==> config.mk <==
export PLATFORM = ihp-sg13g2
export DESIGN_NAME = cga_mic_incount_n
export DESIGN_NICKNAME = d
export VERILOG_FILES = /design/src/rtl/cga_mic_pkg.sv /design/src/rtl/cga_mic_incount_n.sv
export SDC_FILE = /design/constraint.sdc
export NUM_CORES = 1
export LEC_CHECK = 0
export BUFFER_PORTS_ARGS = -buffer_cell sg13g2_buf_1
export CORE_AREA = 18 18 81 84
export CTS_CLUSTER_SIZE = 5
export DETAILED_ROUTE_END_ITERATION = 6
export DIE_AREA = 0 0 99 102
export PLACE_DENSITY = 0.3
export SYNTH_ARGS = -nofsm -noshare
export SYNTH_HDL_FRONTEND = slang
export SYNTH_SLANG_ARGS = --single-unit
==> constraint.sdc <==
create_clock -name MCLK -period 0.8 [get_ports MCLK]
set_input_delay 0 -clock MCLK [delete_from_list [all_inputs] [get_ports MCLK]]
set_output_delay 0 -clock MCLK [all_outputs]
set_load 0.1 [all_outputs]
==> src/rtl/cga_mic_pkg.sv <==
// cga_mic_pkg: shared types and defaults for the MIC control-store address path.
//   cnt_dir_t  : count direction as seen on DN (0 = up, 1 = down)
//   CSWA_W     : default width of the control-store write-address counter
//   CSWA_MAXV  : default highest count value of that counter
package cga_mic_pkg;

  typedef enum logic {
    CNT_UP = 1'b0,
    CNT_DN = 1'b1
  } cnt_dir_t;

  localparam int CSWA_W    = 2;
  localparam int CSWA_MAXV = 3;

endpackage

==> src/rtl/cga_mic_incount_n.sv <==
// cga_mic_incount_n: loadable up/down counter for the MIC control-store write-address path.
// Counts 0..MAXV, either wrapping or saturating at the ends, with a combinational
// terminal-count look-ahead for cascading and a sticky wrap/saturate-hit flag.
// Ports:
//   MCLK   in   system clock, rising edge active
//   MRN    in   asynchronous active-low master reset
//   LWCAN  in   0 = load CD this clock, 1 = count mode
//   EC     in   count enable (count mode only)
//   DN     in   direction, 0 = up, 1 = down
//   CD     in   W-bit parallel load data, true polarity (clamped to MAXV)
//   CSWAN  out  current count, active-low
//   TCN    out  terminal count, active-low, combinational
//   WRAPF  out  sticky wrap/saturate-hit flag, cleared by load or reset
module cga_mic_incount_n
  import cga_mic_pkg::*;
#(
  parameter int W        = CSWA_W,
  parameter int MAXV     = (1 << W) - 1,
  parameter bit SATURATE = 1'b0
) (
  input  logic         MCLK,
  input  logic         MRN,
  input  logic         LWCAN,
  input  logic         EC,
  input  logic         DN,
  input  logic [W-1:0] CD,
  output logic [W-1:0] CSWAN,
  output logic         TCN,
  output logic         WRAPF
);

  localparam logic [W-1:0] MAX_V = W'(MAXV);

  // Out-of-range load data clamps to the top value rather than folding modulo.
  function automatic logic [W-1:0] clampLoad(input logic [W-1:0] d);
    return (d > MAX_V) ? MAX_V : d;
  endfunction

  logic [W-1:0] cnt;
  logic         wrapf;
  logic [W-1:0] cntNxt;
  logic         wrapNxt;
  logic         atEnd;
  cnt_dir_t     dir;

  assign dir = cnt_dir_t'(DN);

  // End of range in the current direction: the next enabled count wraps or saturates.
  assign atEnd = (dir == CNT_DN) ? (cnt == '0) : (cnt == MAX_V);

  always_comb begin
    cntNxt  = cnt;
    wrapNxt = wrapf;
    if (!LWCAN) begin
      cntNxt  = clampLoad(CD);
      wrapNxt = 1'b0;
    end else if (EC) begin
      if (atEnd) begin
        wrapNxt = 1'b1;
        // Saturating: cnt already sits on the end value, so holding it is the saturation.
        if (!SATURATE) begin
          cntNxt = (dir == CNT_DN) ? MAX_V : '0;
        end
      end else begin
        cntNxt = (dir == CNT_DN) ? (cnt - W'(1)) : (cnt + W'(1));
      end
    end
  end

  // State register: next-state mux output captured on MCLK, cleared at once on ~MRN
  always_ff @(posedge MCLK or negedge MRN) begin
    if (!MRN) begin
      cnt   <= '0;
      wrapf <= 1'b0;
    end else begin
      cnt   <= cntNxt;
      wrapf <= wrapNxt;
    end
  end

  // Output inversion and look-ahead. TCN is forced inactive while reset holds the
  // counter, so a cascaded stage never sees a spurious enable during reset.
  assign CSWAN = ~cnt;
  assign WRAPF = wrapf;
  assign TCN   = ~(MRN & LWCAN & EC & atEnd);

endmodule

[Yosys cells after proc, flatten, opt, wreduce, memory -nomap -nowiden]
Index checks and enable logic that the tools add are counted.
Cells by class
  reduce and logical (&&, ||, !) cells: 2
  equality and inequality tests: 3
  mux-type cells: 9
  bitwise logic cells: 5
  add/sub/neg operators: 2
Operators by type and width (number)
  2-to-1 mux 2 bit: 5
  2-to-1 mux 1 bit: 4
  != test 2 x 1 -> 1 bit (second input constant): 2
  AND 1 bit: 3
  adder 2 x 1 -> 2 bit (second input constant): 1
  equality test 2 bit (second input constant): 1
  zero test 2 bit: 1
  inverter 2 bit: 1
  AND reduction 2 bit: 1
  subtractor 2 x 1 -> 2 bit (second input constant): 1
  inverter 1 bit: 1
Storage, ports and cells
  register bits: 3
  output and inout bits: 4
  input port bits: 7
  logic and storage cells: 23

[Logic depth before layout (Yosys ltp)]
Gate-level depths: netlist (run 1).
  word-level depth: 5
  gate-level depth with buffers: 3
  depth with buffers taken out: 3

[Worst setup path after synthesis (run 1)]
OpenSTA, ideal clock, no wires.
  path kind: reg2reg
  from: reg cnt[1]
  to: reg cnt[1]
  buffers on the path: 0
  clock period less this slack: 906 ps
  setup slack: -106 ps
  library setup time: 131 ps
  stages on the path, launching flop included: 4
  data required time: 669 ps
  data arrival time: 775 ps
  cells stage by stage: dfrbpq_1 -> inv_1 -> or3_1 -> nand4_1
On the way
  word-level cells in the longest chain between the ends: 5
  elaborated cells between the ends (all ways): 9
  those cells by class: add/sub (2); eq/ne (1); mux (5); reduce/logical (1)
Ends and longest elaborated chain
  from (decl): line cga_mic_incount_n.sv:39  | logic [W-1:0] cnt;
  from (signal assigned): line cga_mic_incount_n.sv:76  | cnt <= cntNxt;
  adder 2 x 1 -> 2 bit, or another cell as far along: line cga_mic_incount_n.sv:65  | cntNxt = (dir == CNT_DN) ? (cnt - W'(1)) : (cnt + W'(1));
  2-to-1 mux 2 bit or 2-to-1 mux 1 bit (tied branches): line cga_mic_incount_n.sv:65, cga_mic_incount_n.sv:49
  2-to-1 mux 2 bit (*): line cga_mic_incount_n.sv:58  | if (atEnd) begin
  2-to-1 mux 2 bit (*): line cga_mic_incount_n.sv:57  | end else if (EC) begin
  2-to-1 mux 2 bit (*): line cga_mic_incount_n.sv:54  | if (!LWCAN) begin
Every way passes the cells marked *; elsewhere a longest branch is shown, timed or not. The select of a mux whose other input is x is not followed.
A chain may end at the register's enable or synchronous reset.

[Worst setup path after layout (run 1)]
  from: reg cnt[0]
  to: out TCN
On the way
  word-level cells in the longest chain between the ends: 4
  elaborated cells between the ends (all ways): 5
  those cells by class: eq/ne (1); mux (1); bitwise (2); reduce/logical (1)
Ends and longest elaborated chain
  equality test 2 bit or zero test 2 bit (tied branches): line cga_mic_incount_n.sv:49  | assign atEnd = (dir == CNT_DN) ? (cnt == '0) : (cnt == MAX_V);
  2-to-1 mux 1 bit (*): line cga_mic_incount_n.sv:49
  AND 1 bit (*): line cga_mic_incount_n.sv:85  | assign TCN = ~(MRN & LWCAN & EC & atEnd);
  inverter 1 bit (*): line cga_mic_incount_n.sv:85
  to (decl): line cga_mic_incount_n.sv:28  | output logic TCN,
Every way passes the cells marked *; elsewhere a longest branch is shown, timed or not.

==> metrics.txt, run 1 <==
Global Route Usage Sum about 1.5%; required time worst endpoint approximately 0.80 ns; Synth warnings 1; CP cell instances nor2b_2 -> a22oi_1 -> or2_1 -> buf_8; nature of the critical path startpoint register; CTS tree built; Mapped Cells 24; Setup crit end kind output pin; max incr delay on CP about 0.19 ns; hold_buf cts 0; gr ovfl total 0; Internal Power 0.363 mW; Metal2 track demand over resource under 10%; Initial DRT Pass Iterations 2; hold crit path type primary input to register; port buffer count 10; max-cap violations 0; CP arrival approximately 0.76 ns; # DRC 0; vias in the first global route 230; initial core utilization between 8 and 9%; final worst slack around 0.037 ns; Post-DP HPWL around 740 um; post-synth net total 31; Worst Setup SP cnt[0]; Sw Pwr 0.166 mW; maximum clock path buffer count 2; Clk network pwr share about a quarter; final hold violation count 0; Clock Root Buffer buf_2; pwr dens just over 1000 mW/mm^2; Levels on crit path 4; Layout Nets 51; remaining antenna violation count 0; post-route insts no fill 43; worst r2r path cells 5; Worst-Skew Late Latency 0.14 ns; Top delay family on crit path simple AND/OR/NAND/NOR gates; wire per inst roughly 20 um; iteration-0 DRC count of the detailed router 7; flop2flop setup slack around 0.090 ns; GRT busiest layer Metal3; initial antenna violation count 0; status finished, final reports clean; Via density ~4.6; H-tree levels 1; slowest CP cell dfrbpq_2; unrepaired setup endpoints after global routing yes; gpl congestion 0.477; switching share of power around a third; Max Freq roughly 1300 MHz; Fill cells 311; ranking of synthesized cells by area dfrbpq_1, nor2b_1, inv_1; WHS Endpoint cnt[0]; top-count cell post-synth inv_1; Post-Layout Inst Area ~530 um^2; top cell type's share of synthesized area a little over two fifths; clk slew on worst S/H paths 0.03 ns; WS Path Type register to output pin; slew margin rel. about nine tenths; Routed WL 880 um; number of CTS-inserted buffers 3; footprint of the flip-flops and latches 151 um^2; num tapcells 0; worst vdd ir 2430 uV; number of synthesized register bits 3; top_reg_cell synth dfrbpq_1; Cells after DPL 34; maximum fanout along the worst path 4; Pleak between 200 and 250 nW; Setup violations, final 0; Slew Limit Fails 0; Area Overhead vs Synth 55.1%; placed instance area roughly 450 um^2; first-pass GRT wire length between 1 and 1.5 mm; min-delay src CD[0]; Comb power frac 31.4%; FP Rows 17; sequential fraction of the synthesis area a little over two fifths; Die H slightly above 100 um; Die ar. around 0.010 mm^2; sequential share of power between 40% and 50%; Sum Neg Setup Slack 0 ns; via count ~200; Synth top cells by count inv_1, dfrbpq_1, nor2b_1, a21oi_1, nand2_1; IO Pins 11; area of the multi-input gates between 150 and 200 um^2; largest net degree at the start of global routing 7; Metal3 usage 2.97%; Worst Hold Path Cells 3; post-synth top area cell dfrbpq_1; Period minus WS final 0.763 ns; Chip Width 99 um; Final period util a little over nine tenths; CORE AREA about 0.0040 mm^2; FF-to-FF End WRAPF; Reg2Reg Launch Point cnt[0]; proportion of layout cells with a drive suffix above 1 roughly 28%; GR Metal4 Demand/Resource 0%; clock sinks 3; max-fanout violation count 0; Syn Area/Cell between 10 and 15 um^2; Worst Max-Slew Pin Slew 0.215 ns; Netlist cell types 15; Antenna diodes 0; number of buffers and inverters on the critical path 1; worst slack, placed between 0.08 and 0.09 ns; Synth Cell Area 339 um^2; skew final 0.00593 ns
## state kept, by name, summed over array words and instances (netlist names)
| register | count |
|---|---|
| WRAPF | 1 |
| cnt | 2 |
## cells in the final DEF, fill, tap and decap left out
cell type   n
buf_2       4
buf_4       2
or2_1       1
nand3b_1    1
xnor2_1     1
and2_1      1
nor2b_2     2
dfrbpq_2    2
nand4_1     1
inv_1       4
nor2_1      1
nand2_1     2
a22oi_1     1
a21oi_1     2
buf_8       1
or3_1       1
dfrbpq_1    1
nor2b_1     1
xor2_1      1
buf_1      11
inv_2       1
nand3_1     1
## per-stage QoR
step | utilization, % | hold slack, ns | power, mW
detailed placement | 11.1 | 0.174 | 0.389
global route | 13.1 | 0.0157 | 0.565
global placement | 11.1 | 0.176 | 0.390
finish | 13.1 | 0.0296 | 0.529
floorplan | - | 0.0718 | 0.343
CTS | 12.6 | 0.0236 | 0.529
## area by class of cell
class | instances | area share [%]
clock buffers | 3 | 5.17
multi-input cells | 17 | 33.8
flip-flops and latches | 3 | 28.6
clock inverters | 1 | 1.03
repair buffers | 15 | 26.9
inverters | 4 | 4.48
## routing by layer
metal	wire length, um	vias to the layer above
Metal5	0	-
Metal4	0	0
Metal3	458	0
Metal2	422	79
Metal1	-	118
## power by group through the flow
stage          Combinational [mW]  Sequential [mW]  Clock [mW]
6_report                    0.166            0.237       0.126
3_5_place_dp                0.150            0.239           0
2_1_floorplan              0.0918            0.251           0
5_1_grt                     0.179            0.239       0.147
4_1_cts                     0.160            0.238       0.132
3_3_place_gp                0.151            0.239           0
## kinds of logic after synthesis
kind of cell    count (synthesis)  share of synthesized area (%)
xor+xnor                        2                           8.56
simple gates                   12                           33.2
flops                           3                           43.3
compound gates                  3                           8.55
buf+inv                         4                           6.42
## worst min-delay path, stage by stage
cell	delay, ns
buf_1	0.05
nor2_1	0.05
a21oi_1	0.03
## worst max-delay path by stage
stage | slack, ns | endpoint
after floorplan | 0.07 | TCN
after global placement | 0.08 | TCN
after detailed placement | 0.09 | TCN
after CTS | 0.006 | TCN
after global routing | -0.05 | TCN
final | 0.04 | TCN
## repair_timing
item,CTS,global route
endpoints found under the hold margin,0,0
setup endpoints to repair,1,1
pin swaps,1,2
gates resized for setup,2,2
cloned,0,0
setup buffers,3,2
Note: power is estimated with default switching activity, not from simulation.
==> inputs of run 2 (changes only) <==
ABC_AREA = 1   (was not set)
==> run 2 against run 1 <==
  * The run now ends with negative setup slack unresolved
  * Die area unchanged
  * Global-route usage increased by 0.19 points
  * First-iteration DRC count increased by 57%
  * Final area increased by 2.8%
  * Power increased by 2.1%
  * Critical path type unchanged
==> metrics.txt, run 2 <==
maximum fanout along the worst path 4; violated checks negative setup slack; worst slack, placed roughly 0.094 ns; Layout Nets 53; mux contribution to synthesized area 0%; Die ar. ~0.010 mm^2; WS Path Type register to output pin; final hold violation count 0; CORE AREA roughly 0.004 mm^2; top cell type's share of synthesized area between 30% and 40%; Sum Neg Setup Slack -0.0498 ns; Global Route Usage Sum 1.66%; Routed Metal4 length 0 um; ranking of synthesized cells by area dfrbpq_1, nand2_1, o21ai_1; Post-CTS Resized 0; Max Freq 1180 MHz; Tot Pwr ~0.54 mW; pwr dens about 1000 mW/mm^2; Syn Area/Cell around 13 um^2; top_reg_cell synth dfrbpq_1; Mapped Cells 30; largest family of logic cells by synthesized area simple AND/OR/NAND/NOR gates; Chip Width ~99 um; max incr delay on CP about 0.23 ns; slowest CP cell dfrbpq_2; remaining antenna violation count 0; slew margin rel. between 90% and 100%; Initial DRT Pass Iterations 4; FF-to-FF End cnt[1]; max-cap violations 0; via count 219; # DRC 0; initial antenna violation count 0; DR WL Metal3 around 530 um; Top delay family on crit path simple AND/OR/NAND/NOR gates; sequential fraction of the synthesis area approximately two fifths; Biggest register cnt; post-synthesis compound-gate area fraction between 15 and 20%; Worst Hold Path Cells 3; clk slew on worst S/H paths roughly 0.03 ns; Die H 102 um; Worst Max-Slew Pin Slew approximately 0.21 ns; number of synthesized register bits 3; required time worst endpoint roughly 0.80 ns; skew final a little over 0.005 ns; wire per inst 22.5 um; final core occ between 10% and 20%; max FFs per register 2; first-pass GRT wire length 1.63 mm; largest net degree at the start of global routing 7; vias in the first global route 260; num tapcells 0; Antenna diodes 0; most frequent cells in the layout buf_1, nand2_1, buf_2, o21ai_1, inv_1; simple-gate share of the synthesized area between 20 and 25%; clock sinks 3; Reg2Reg Launch Point cnt[1]; DRT Metal2 WL 484 um; Worst-Skew Late Latency about 0.14 ns; CP cell instances inv_8 -> o21ai_1 -> nand3_1 -> nand2b_1 -> buf_8; iteration-0 DRC count of the detailed router 11; max-fanout violation count 0; Period minus WS final between 0.8 and 0.9 ns; Final period util 106%; Routed WL 1.01 mm; Pleak about 220 nW; Synth top cells by count nand2_1, o21ai_1; Netlist cell types 13; Clock Root Buffer buf_2; proportion of layout cells with a drive suffix above 1 around 33%; gpl congestion ~0.47; most common cell after layout, fill and taps aside buf_1; min-delay src CD[0]; WHS Endpoint cnt[0]; number of buffers and inverters on the critical path 2; gr ovfl total 0; unrepaired setup endpoints after global routing yes; number of CTS-inserted buffers 3; XOR/XNOR Fraction of Synth Area around 3.8%; post-synth top area cell dfrbpq_1; FP Rows 17; hold crit path type primary input to register; IO Pins 11; Synth Cell Area 386 um^2; Setup violations, final 1; post-synth net total 37; final worst slack -0.0498 ns; maximum clock path buffer count 2; nature of the critical path startpoint register; hold_buf cts 0; initial core utilization about 9.6%; port buffer count 10; worst r2r path cells 6; Synth warnings 1; Area Overhead vs Synth 39.9%; H-tree levels 1; CTS tree built; Via density just under 5; worst vdd ir around 1600 uV; CP arrival 0.85 ns; top-count cell post-synth nand2_1; Slew Limit Fails 0; flop2flop setup slack about 0.080 ns; Setup crit end kind output pin; status complete, but fails checks
run 2: cell count changes after synthesis, moves of 2 or more:
cell	change
o21ai_1	+4
inv_4	+3
nand2_1	+3
nor2_2	+2
run 2: cells by family (layout without fill, tap and decap cells):
family | Yosys count | after routing
compound gates | 8 | 8
xor+xnor | 1 | 1
buf+inv | 7 | 22
simple gates | 11 | 11
flops | 3 | 3
run 2: final cells by class:
| class | instances | area [um^2] |
|---|---|---|
| flip-flops and latches | 3 | 151 |
| clock inverters | 1 | 5.44 |
| multi-input cells | 20 | 183 |
| repair buffers | 11 | 107 |
| clock buffers | 3 | 27.2 |
| fillers | 311 | 3470 |
| inverters | 7 | 67.1 |
run 2: worst max path at each step:
stage / startpoint / end / slack, ns / depth (start not counted)
finish: cnt[1] / TCN / -0.05 / 5
global route: cnt[1] / TCN / -0.14 / 5
CTS: cnt[1] / TCN / -0.05 / 4
detailed placement: cnt[1] / TCN / 0.09 / 4
global placement: cnt[1] / TCN / 0.09 / 4
floorplan: cnt[1] / TCN / -0.16 / 4
run 2: tightest hold or removal path, stage by stage:
cell and delay, ns:
buf_1 0.05, a22oi_1 0.08, o21ai_1 0.05
run 2: what timing repair did:
| item | CTS | global route |
|---|---|---|
| setup buffers | 1 | 0 |
| hold endpoints to repair | 0 | 0 |
| pin swaps | 2 | 0 |
| setup endpoints to repair | 1 | 1 |
run 2: layer usage:
metal,GRT usage (%),share of wire (%),vias to the layer above
Metal1,-,-,127
Metal2,3.43,48,92
Metal3,3.20,52,0
Metal4,0,0,0
Metal5,0,0,-
run 2: where the power goes:
group	internal (mW)	switching, mW	total, mW
Clock	0.0768	0.0500	0.127
Sequential	0.229	0.0179	0.247
Combinational	0.0503	0.117	0.167
run 2: per-stage QoR:
| step | hold slack (ns) | cell area (um^2) | cells |
|---|---|---|---|
| detailed placement | 0.226 | 501 | 40 |
| CTS | 0.0757 | 541 | 45 |
| global placement | 0.223 | 501 | 40 |
| floorplan | 0.0970 | 401 | 30 |
| global route | 0.0900 | 541 | 45 |
| finish | 0.0820 | 541 | 45 |
